===== src/rtl/digi_ota_pkg.sv =====
// Shared types and constants for the digital-OTA ones-density decimator.
package digi_ota_pkg;

   localparam int CNT_W = 9;

   typedef enum logic [1:0] {
      ST_IDLE  = 2'b00,
      ST_ACCUM = 2'b01,
      ST_DONE  = 2'b10
   } state_e;

   localparam logic [CNT_W-1:0] WIN_LEN_32  = 9'd32;
   localparam logic [CNT_W-1:0] WIN_LEN_64  = 9'd64;
   localparam logic [CNT_W-1:0] WIN_LEN_128 = 9'd128;
   localparam logic [CNT_W-1:0] WIN_LEN_256 = 9'd256;

   function automatic logic [CNT_W-1:0] win_len(input logic [1:0] sel);
      case (sel)
         2'd0:    return WIN_LEN_32;
         2'd1:    return WIN_LEN_64;
         2'd2:    return WIN_LEN_128;
         default: return WIN_LEN_256;
      endcase
   endfunction

   // A full window maps to 0x80 for the 32..128 sample windows; the 256-sample
   // window is left unscaled, so an all-ones window there is the only case
   // that exceeds the result range.
   function automatic logic [1:0] scale_shift(input logic [1:0] sel);
      case (sel)
         2'd0:    return 2'd2;
         2'd1:    return 2'd1;
         default: return 2'd0;
      endcase
   endfunction

endpackage


===== src/rtl/digi_ota_sync_maj.sv =====
// Comparator-input synchronizer followed by a 3-sample majority filter.
// Legal SYNC_STAGES range is 2..3; cmp_f lags cmp_in by SYNC_STAGES+2 cycles.
module digi_ota_sync_maj #(
   parameter int SYNC_STAGES = 2
) (
   input  logic clk,
   input  logic rst,
   input  logic cmp_in,
   output logic cmp_f
);

   logic [SYNC_STAGES-1:0] sync_q;
   logic [2:0]             hist_q;

   // Synchronizer chain plus three-deep history of the synchronized bit.
   always_ff @(posedge clk or posedge rst) begin
      if (rst) begin
         sync_q <= '0;
         hist_q <= '0;
      end else begin
         sync_q <= {sync_q[SYNC_STAGES-2:0], cmp_in};
         hist_q <= {hist_q[1:0], sync_q[SYNC_STAGES-1]};
      end
   end

   assign cmp_f = (hist_q[0] & hist_q[1]) | (hist_q[0] & hist_q[2]) | (hist_q[1] & hist_q[2]);

endmodule


===== src/rtl/digi_ota_decim.sv =====
// Ones-density decimator: counts filtered comparator ones over a selectable
// window and reports a scaled, saturating result with a one-cycle strobe.
//
// state    | meaning
// ST_IDLE  | waiting for en; counters parked
// ST_ACCUM | window accumulating, one sample per cycle
// ST_DONE  | result just loaded, valid high for this cycle
module digi_ota_decim
   import digi_ota_pkg::*;
#(
   parameter int SYNC_STAGES = 2,
   parameter int OUT_W       = 8
) (
   input  logic             clk,
   input  logic             rst,
   input  logic             cmp_in,
   input  logic             en,
   input  logic [1:0]       win_sel,
   output logic [OUT_W-1:0] result,
   output logic             valid,
   output logic             busy,
   output logic             ovf
);

   localparam logic [31:0] SAT_VAL = 32'((64'd1 << OUT_W) - 64'd1);

   state_e           state_q, state_d;
   logic [1:0]       win_q, win_d;
   logic [CNT_W-1:0] cnt_q, cnt_d, cnt_inc;
   logic [CNT_W-1:0] ones_q, ones_d, ones_inc;
   logic [OUT_W-1:0] result_q, result_d;
   logic             ovf_q, ovf_d;
   logic             cmp_f;
   logic [31:0]      scaled;
   logic             sat;

   digi_ota_sync_maj #(
      .SYNC_STAGES(SYNC_STAGES)
   ) u_sync_maj (
      .clk   (clk),
      .rst   (rst),
      .cmp_in(cmp_in),
      .cmp_f (cmp_f)
   );

   assign cnt_inc  = cnt_q + CNT_W'(1);
   assign ones_inc = ones_q + CNT_W'(cmp_f);
   // Scaling uses the count including the current sample so the result is
   // loaded on the same edge that enters DONE, aligned with valid.
   assign scaled   = 32'(ones_inc) << scale_shift(win_q);
   assign sat      = (scaled > SAT_VAL);

   // Next-state, counter and result update logic.
   always_comb begin
      state_d  = state_q;
      win_d    = win_q;
      cnt_d    = cnt_q;
      ones_d   = ones_q;
      result_d = result_q;
      ovf_d    = ovf_q;
      case (state_q)
         ST_IDLE: begin
            if (en) begin
               win_d   = win_sel;
               cnt_d   = '0;
               ones_d  = '0;
               state_d = ST_ACCUM;
            end
         end
         ST_ACCUM: begin
            if (!en) begin
               // Abort wins even on the final sample: partial window dropped.
               cnt_d   = '0;
               ones_d  = '0;
               state_d = ST_IDLE;
            end else begin
               cnt_d  = cnt_inc;
               ones_d = ones_inc;
               if (cnt_inc == win_len(win_q)) begin
                  state_d  = ST_DONE;
                  result_d = sat ? SAT_VAL[OUT_W-1:0] : scaled[OUT_W-1:0];
                  if (sat) begin
                     ovf_d = 1'b1;
                  end
               end
            end
         end
         ST_DONE: begin
            cnt_d  = '0;
            ones_d = '0;
            if (en) begin
               win_d   = win_sel;
               state_d = ST_ACCUM;
            end else begin
               state_d = ST_IDLE;
            end
         end
         default: begin
            state_d = ST_IDLE;
         end
      endcase
   end

   // State and datapath registers.
   always_ff @(posedge clk or posedge rst) begin
      if (rst) begin
         state_q  <= ST_IDLE;
         win_q    <= '0;
         cnt_q    <= '0;
         ones_q   <= '0;
         result_q <= '0;
         ovf_q    <= 1'b0;
      end else begin
         state_q  <= state_d;
         win_q    <= win_d;
         cnt_q    <= cnt_d;
         ones_q   <= ones_d;
         result_q <= result_d;
         ovf_q    <= ovf_d;
      end
   end

   assign result = result_q;
   assign valid  = (state_q == ST_DONE);
   assign busy   = (state_q == ST_ACCUM);
   assign ovf    = ovf_q;

endmodule

===== config.mk =====
export PLATFORM = ihp-sg13g2
export DESIGN_NAME = digi_ota_decim
export DESIGN_NICKNAME = d
export VERILOG_FILES = /design/src/rtl/digi_ota_pkg.sv /design/src/rtl/digi_ota_sync_maj.sv /design/src/rtl/digi_ota_decim.sv
export SDC_FILE = /design/constraint.sdc
export NUM_CORES = 1
export LEC_CHECK = 0
export BUFFER_PORTS_ARGS = -buffer_cell sg13g2_buf_1
export CAP_MARGIN = 20
export CORE_ASPECT_RATIO = 1.25
export CORE_MARGIN = 22
export CORE_UTILIZATION = 50
export DETAILED_ROUTE_END_ITERATION = 8
export GPL_TIMING_DRIVEN = 0
export PLACE_DENSITY = 0.8
export SLEW_MARGIN = 20
export SYNTH_ARGS = -nofsm -noshare
export SYNTH_HDL_FRONTEND = slang
export SYNTH_HIERARCHICAL = 1
export SYNTH_SLANG_ARGS = --single-unit

===== constraint.sdc =====
create_clock -name clk -period 1.7 [get_ports clk]
set_input_delay 0.17 -clock clk [delete_from_list [all_inputs] [get_ports clk]]
set_output_delay 0.17 -clock clk [all_outputs]
set_load 0.02 [all_outputs]

==> run metrics, run 1 <==
status=finished clean; Logic pwr share=11.9%; post-synthesis mux area share=5.11%; core area=roughly 7400 um2; via/cell ratio=6.54; DR WL/cell=roughly 24 um; Post-Route WL=7260 um; Sw Ratio=18.8%; Commonest cells post-synth=o21ai_1, dfrbpq_1, nand2_1; critical path arrival=between 1.5 and 2 ns; Synth Cell Area=a little under 4000 um2; GR Util Metal3=about 8.3%; Worst Hold Depth=2; routed vias=slightly below 2000; Starting Density=52.5%; largest net degree at the start of global routing=9; path type of the worst min-delay path=primary input to flop; final net count=approximately 300; PwrDens=~400 nW/um2; grt ovf=0; H-tree levels=3; Ports=17; register area share after synthesis=45.2%; Pint=between 0.001 and 0.0015 W; most frequent cell after synthesis=o21ai_1; number of global-route vias before repair=around 1800; RSZ-0062 raised after global routing=no; largest family of logic cells by synthesized area=simple AND/OR/NAND/NOR gates; first-pass GRT wire length=between 10000 and 15000 um; DP HPWL=between 5000 and 6000 um; xor/xnor share of the synthesized area=approximately 1.5%; cell count after synthesis=between 200 and 250; initial antenna violation count=0; diodes inserted=0; share of cells above drive strength 1=9.67%; Top FF cell, synth=dfrbpq_1; reg2reg start=win_q[1]; antenna-violating nets left=0; syn_nets=253; Sink Count=36; IO buf count=16; Setup crit end=result[0]; worst reg2reg path depth=10; worst hold margin=0.132 ns; Metal2 usage in global routing=approximately 16%; Max transition margin=84.6%; reg2reg setup slack=approximately 0.13 ns; worst reg2reg path endpoint=result[0]; CP endpoint kind=flop; final setup vio count=0; Total Routing Usage GR=under 10%; tap cell count=0; drt first pass iters=4; GP Congestion=around 0.5; CTS tree=built; later-pin clock latency in the skew report=roughly 0.23 ns; Clock Tree Buf Depth=2; Net Switching=0.000335 W; area leader, netlist=dfrbpq_1; die area=roughly 18000 um2; period utilization=slightly above 90%; fin crit period=approximately 1.6 ns; Clock Skew=roughly 0.0058 ns; grt peak-use layer=Metal2; Die H=between 100 and 150 um; VDD IR-drop max=roughly 2.4 mV; Critical Path Source Type=flop; YS warnings=4; Syn-to-layout area delta=11.9%; final setup TNS=0 ns; Required @ worst endpoint=about 1.8 ns; Num CTS Buffers=9; DP Area=between 4000 and 5000 um2; DIE WIDTH=between 100 and 150 um; MaxCap Viol Count=0; Design Area, Final=between 4000 and 5000 um2; Clk pin slew, worst setup/hold paths=0.04 ns; kind of critical path=flop to flop; final hold violation count=0; synthesized flop and latch total=36; Critical Path Source=win_q[1]; Metal4 Track Usage GR=less than 1%; Yosys top cell area share=between 40% and 50%; Compound-Gate Fraction of Synth Area=between 10% and 20%; Finished Layout Cells=300; fmax=638 MHz; main area contributors after synthesis=dfrbpq_1, o21ai_1, a21o_1; sequential cell fraction of total power=around 66%; Iteration-0 DRC Markers=104; clock root buffer=buf_4; Residual DRC=0; max-fanout violation count=0; clock share of power=between 20% and 30%; Critical Path Fanout Max=8; placed cells=283; leakage=~210 nW; worst slew pin tran=about 0.39 ns; Post-Syn Area per Cell=between 15 and 20 um2; row cnt=25; distinct cell type count after synthesis=31; simple-gate share of the synthesized area=between 20% and 30%; Slew Viols, Final=0
==> power groups by stage <==
stage | combinational, W | clock, W | sequential (W)
3_3_place_gp | 0.000187 | 0 | 0.00118
3_5_place_dp | 0.000204 | 0 | 0.00118
2_1_floorplan | 0.000154 | 0 | 0.00118
6_report | 0.000212 | 0.000403 | 0.00117
5_1_grt | 0.000233 | 0.000450 | 0.00117
4_1_cts | 0.000206 | 0.000412 | 0.00117
==> area by class of cell <==
| class | instances | area, um2 |
|---|---|---|
| multi-input cells | 187 | 1910 |
| fillers | 409 | 3070 |
| inverters | 7 | 38.1 |
| clock buffers | 9 | 131 |
| clock inverters | 4 | 21.8 |
| plain buffers | 17 | 203 |
| flip-flops and latches | 36 | 1760 |
| repair buffers | 40 | 305 |
==> flip-flops by register name (all words and copies together) (netlist names) <==
register and flops:
result 8, cnt_q 9, u_sync_maj/hist_q 3, ovf 1, state_q 2, u_sync_maj/sync_q 2
win_q 2, ones_q 9
==> critical path: stages, from the launching register on <==
cell and delay, ns:
dfrbpq_1 0.20, buf_8 0.08, buf_1 0.16, nand2b_1 0.13
and2_1 0.10, mux2_1 0.11, o21ai_1 0.12, nand3_1 0.14
buf_8 0.11, buf_2 0.13, mux2_1 0.16
==> layout by cell type, fill, tap and decap left out, types with 5 or more instances in the layout <==
| master | Yosys | final |
|---|---|---|
| nor3_1 | 12 | 12 |
| nand3_1 | 8 | 8 |
| a21o_1 | 16 | 16 |
| nand2b_1 | 9 | 9 |
| nor2b_1 | 6 | 5 |
| inv_1 | 7 | 11 |
| and2_1 | 6 | 6 |
| o21ai_1 | 41 | 41 |
| buf_2 | 4 | 7 |
| mux2_1 | 11 | 11 |
| buf_4 | 1 | 10 |
| nand2_1 | 25 | 25 |
| nand4_1 | 6 | 6 |
| dfrbpq_1 | 36 | 36 |
| nor2_1 | 10 | 9 |
| buf_1 | 8 | 44 |
| a21oi_1 | 13 | 13 |
==> through the flow <==
step	util, %	worst slack [ns]	total power, W
floorplan	-	0.359	0.00133
global placement	54.0	0.171	0.00137
detailed placement	56.0	-0.0172	0.00139
CTS	58.2	0.00388	0.00179
global route	58.7	0.0149	0.00185
finish	58.7	0.133	0.00178
==> layer usage <==
| metal | vias up | wire [um] |
|---|---|---|
| Metal4 | 0 | 435 |
| Metal1 | 997 | - |
| Metal2 | 890 | 3830 |
| Metal3 | 75 | 2990 |
| Metal5 | - | 0 |
==> kinds of logic (layout without fill, tap and decap cells) <==
group,Yosys count,count (layout)
AO/OA/AOI/OAI,75,75
AND/OR/NAND/NOR,97,97
XOR/XNOR,4,4
flip-flops,36,36
multiplexers,11,11
buffers and inverters,24,77
==> what timing repair did <==
item,CTS,global route
gates resized for setup,1,4
hold buffers,0,1
setup buffers,1,2
endpoints found under the setup margin,7,8
endpoints found under the hold margin,0,1
pin swaps,1,2
==> worst min-delay path by stage <==
stage / end / slack (ns) / from
final: win_q[1] / 0.13 / win_sel[1]
after global routing: win_q[1] / 0.10 / win_sel[1]
after CTS: u_sync_maj/sync_q[0] / 0.01 / cmp_in
after detailed placement: u_sync_maj/sync_q[1] / 0.19 / u_sync_maj/sync_q[0]
after global placement: u_sync_maj/hist_q[0] / 0.18 / u_sync_maj/sync_q[1]
after floorplan: u_sync_maj/hist_q[0] / 0.18 / u_sync_maj/sync_q[1]
No activity file was read; power rests on OpenSTA's default activity.
==> inputs of run 2 (changes only) <==
- PLACE_DENSITY: 0.8 -> 0.82
- clock period: 1.7 -> 1.3 ns (I/O delays scaled with it)
==> run metrics, run 2 (synthesis results as in run 1) <==
Critical Path Source=win_q[0]; DR WL/cell=around 24 um; Clk pin slew, worst setup/hold paths=0.05 ns; fin crit period=between 1 and 1.5 ns; Slew Viols, Final=0; CP peak stage delay=between 0.2 and 0.25 ns; commonest non-fill, non-tap cell in the layout=buf_1; Post-Route WL=roughly 7900 um; critical path arrival=roughly 1.5 ns; core area=approximately 7400 um2; fmax=approximately 710 MHz; row cnt=25; later-pin clock latency in the skew report=around 0.23 ns; routed vias=about 2100; H-tree levels=3; GP Congestion=roughly 0.5; via/cell ratio=roughly 6.4; worst reg2reg path depth=10; violated checks=negative setup slack; antenna-violating nets left=0; Pint=roughly 0.0019 W; VDD IR-drop max=approximately 9.4 mV; CTS tree=built; diodes inserted=0; slowest CP cell=dfrbpq_1; DIE WIDTH=~120 um; final net count=~330; Iteration-0 DRC Markers=165; Die H=about 140 um; Sw Ratio=about a fifth; grt peak-use layer=Metal2; Critical Path Source Type=flop; most frequent cells in the layout=buf_1, o21ai_1, dfrbpq_1; sequential cell fraction of total power=a little over three fifths; Place WS=-0.435 ns; most frequent CP cell=buf_8; grt ovf=0; final setup TNS=-0.938 ns; final design utilization=a little over three fifths; max-fanout violation count=0; initial antenna violation count=0; setup ws final=-0.109 ns; Logic pwr share=about an eighth; worst reg2reg path endpoint=result[2]; drt first pass iters=4; Final Power=0.00242 W; kind of critical path=flop to flop; DP Area=between 4000 and 5000 um2; worst slew pin tran=about 0.37 ns; Setup crit end=result[2]; status=finished with violations; Metal2 usage in global routing=a little under a fifth; reg2reg setup slack=-0.11 ns; Clock Tree Buf Depth=2; Total Routing Usage GR=about 6.4%; Num CTS Buffers=9; Sink Count=36; Net Switching=between 0.0004 and 0.0005 W; leakage=200 nW; Ports=17; Syn-to-layout area delta=20.3%; Buf/Inv on CP=4; Design Area, Final=~4700 um2; Required @ worst endpoint=~1.4 ns; period utilization=108%; Max transition margin=a little under nine tenths; RSZ-0062 raised after global routing=yes; Critical Path Fanout Max=8; share of cells above drive strength 1=14.2%; Crit path max-delay family=buffers and inverters; clock root buffer=buf_4; GR Util Metal3=8.44%; final hold violation count=0; IO buf count=16; crit-path cells=buf_8 > buf_4 > a21o_1 > nand4_1 > a21oi_1 > or3_1 > nand3_1 > buf_8 > buf_16 > mux2_1; clock share of power=between 20% and 30%; MaxCap Viol Count=0; tap cell count=0; number of global-route vias before repair=about 1900; Metal4 Track Usage GR=0.498%; die area=between 15000 and 20000 um2; Clock Skew=0.00741 ns; path type of the worst min-delay path=primary input to flop; DP HPWL=between 5000 and 6000 um; first-pass GRT wire length=between 10000 and 15000 um; final setup vio count=10; CP endpoint kind=flop; Starting Density=between 50% and 60%; largest net degree at the start of global routing=9; PwrDens=roughly 520 nW/um2; reg2reg start=win_q[0]; Residual DRC=0; Worst path depth=10
run 2: per-layer routing:
metal	part of all wire, %	routed length, um
Metal2	55	4340
Metal3	38	3020
Metal4	6.5	512
Metal5	0	0
run 2: how the worst min path moves through the flow:
stage,cells after the start,to,from
after floorplan,0,u_sync_maj/sync_q[0],cmp_in
after global placement,0,u_sync_maj/hist_q[0],u_sync_maj/sync_q[1]
after detailed placement,0,u_sync_maj/hist_q[0],u_sync_maj/sync_q[1]
after CTS,2,win_q[1],win_sel[1]
after global routing,2,win_q[1],win_sel[1]
final,2,win_q[1],win_sel[1]
run 2: power groups by stage:
| stage | Combinational, W | Clock (W) | Sequential (W) |
|---|---|---|---|
| final | 0.000314 | 0.000584 | 0.00153 |
| after global routing | 0.000339 | 0.000634 | 0.00153 |
| after CTS | 0.000307 | 0.000581 | 0.00153 |
| after detailed placement | 0.000270 | 0 | 0.00155 |
| after global placement | 0.000247 | 0 | 0.00155 |
| after floorplan | 0.000201 | 0 | 0.00154 |
run 2: final cells by class:
class / instances / area, um2
sequential: 36 / 1780
fill: 378 / 2740
timing repair buffer: 62 / 582
buffer: 17 / 214
clock inverter: 4 / 21.8
inverter: 7 / 38.1
clock buffer: 12 / 152
multi-input combinational: 187 / 1910
run 2: per-stage QoR:
step                instances  hold WS, ns
global placement          263        0.185
floorplan                 247        0.162
detailed placement        283        0.188
finish                    325       0.0839
global route              325       0.0673
CTS                       326       0.0824
run 2: repair_timing:
action                                  4_1_cts  5_1_grt
setup buffers                                28        4
gates resized for setup                      23        7
pin swaps                                     8       13
hold buffers                                  1        0
hold endpoints to repair                      1        0
endpoints found under the setup margin       12       15
==> inputs of run 3 (changes only) <==
- GPL_TIMING_DRIVEN: 0 -> 1
==> run metrics, run 3 (synthesis results as in run 1) <==
first-pass GRT wire length=11000 um; Metal3 routed WL=about 2700 um; Clk pin slew, worst setup/hold paths=0.04 ns; IO buf count=16; DR WL/cell=21.6 um; most frequent CP cell=buf_2; Slew Viols, Final=0; Starting Density=between 50% and 60%; number of global-route vias before repair=~1900; GP Congestion=about 0.5; routed vias=~1900; later-pin clock latency in the skew report=0.22 ns; most frequent cells in the layout=buf_1, o21ai_1, dfrbpq_1; final design utilization=roughly three fifths; MaxCap Viol Count=0; VDD IR-drop max=approximately 4.0 mV; register area=approximately 1800 um2; Num CTS Buffers=9; Residual DRC=0; fin crit period=~1.4 ns; diodes inserted=0; CTS tree=built; kind of critical path=flop to flop; Critical Path Fanout Max=3; CP peak stage delay=0.20 ns; CP endpoint kind=flop; drt first pass iters=4; Clock Tree Buf Depth=2; setup ws final=-0.0976 ns; final setup TNS=-0.804 ns; commonest non-fill, non-tap cell in the layout=buf_1; Clock Skew=between 0.008 and 0.009 ns; DIE WIDTH=~120 um; tap cell count=0; initial antenna violation count=0; worst slew pin tran=0.213 ns; largest net degree at the start of global routing=9; Sink Count=36; H-tree levels=3; path type of the worst min-delay path=primary input to flop; Ports=17; share of cells above drive strength 1=roughly a tenth; Final Power=0.00234 W; footprint of the multi-input gates=roughly 1900 um2; period utilization=108%; DP HPWL=5050 um; Die H=143 um; die area=17600 um2; final hold violation count=0; FILL cells=403; Max transition margin=91.5%; Required @ worst endpoint=1.40 ns; via/cell ratio=6.16; placed cells=between 200 and 300; clock root buffer=buf_4; antenna-violating nets left=0; Total Routing Usage GR=5.48%; WL Metal4=approximately 240 um; Post-Route WL=slightly below 7000 um; top sig layer=Metal4; max-fanout violation count=0; Metal2 WL=roughly 3800 um; Iteration-0 DRC Markers=~120; Buf/Inv on CP=3; slowest CP cell=nand4_1; core area=7440 um2; final net count=between 300 and 400; Finished Layout Cells=315; PwrDens=~520 nW/um2; Crit path max-delay family=simple AND/OR/NAND/NOR gates; Critical Path Source Type=flop; leakage=between 200 and 250 nW; fmax=716 MHz; final setup vio count=10; crit-path cells=nand4_1 > buf_2 > nor3_2 > a21o_1 > o21ai_1 > nand3_1 > buf_4 > buf_2 > mux2_1; grt ovf=0; RSZ-0062 raised after global routing=yes; critical path arrival=roughly 1.5 ns; status=finished with violations; violated checks=negative setup slack; row cnt=25; Syn-to-layout area delta=14.7%
## run 3: worst paths after layout
path	slack (ns)	cells past startpoint	endpoint	from
max in group asynchronous	0.71	4	ones_q[6]	rst
hold / removal	0.1	2	win_q[1]	win_sel[1]
setup reg to reg	-0.1	9	result[6]	cnt_q[3]
min in group asynchronous	0.23	2	u_sync_maj/hist_q[2]	rst
hold reg to reg	0.20	0	u_sync_maj/hist_q[0]	u_sync_maj/sync_q[1]
setup / recovery	-0.1	9	result[6]	cnt_q[3]
## run 3: what timing repair did
action,4_1_cts,5_1_grt
gates resized for setup,4,2
hold endpoints to repair,1,0
hold buffers,1,0
setup buffers,7,3
setup endpoints to repair,9,12
pin swaps,4,5
## run 3: routing by layer
metal | up-vias | GRT usage, %
Metal2 | 861 | 15.2
Metal3 | 54 | 7.72
Metal4 | 0 | 0.138
Metal1 | 1026 | -
Metal5 | - | 0
## run 3: layout make-up
class	count	area share [%]
repair buffers	69	13.2
clock buffers	12	3.40
multi-input cells	187	42.5
inverters	7	0.851
flip-flops and latches	36	39.5
clock inverters	4	0.486
## run 3: power breakdown
group | internal [W] | switching (W)
clock | 0.000288 | 0.000260
combinational | 0.000108 | 0.000148
sequential | 0.00151 | 0.0000196
total | 0.00191 | 0.000428
## run 3: through the flow
step                setup slack [ns]  cell area [um2]  hold slack, ns
floorplan                   -0.00291             3910           0.162
global placement             -0.0873             4190           0.184
detailed placement            -0.130             4190           0.184
CTS                          -0.0460             4450          0.0884
global route                  -0.156             4480          0.0767
finish                       -0.0976             4480          0.0974
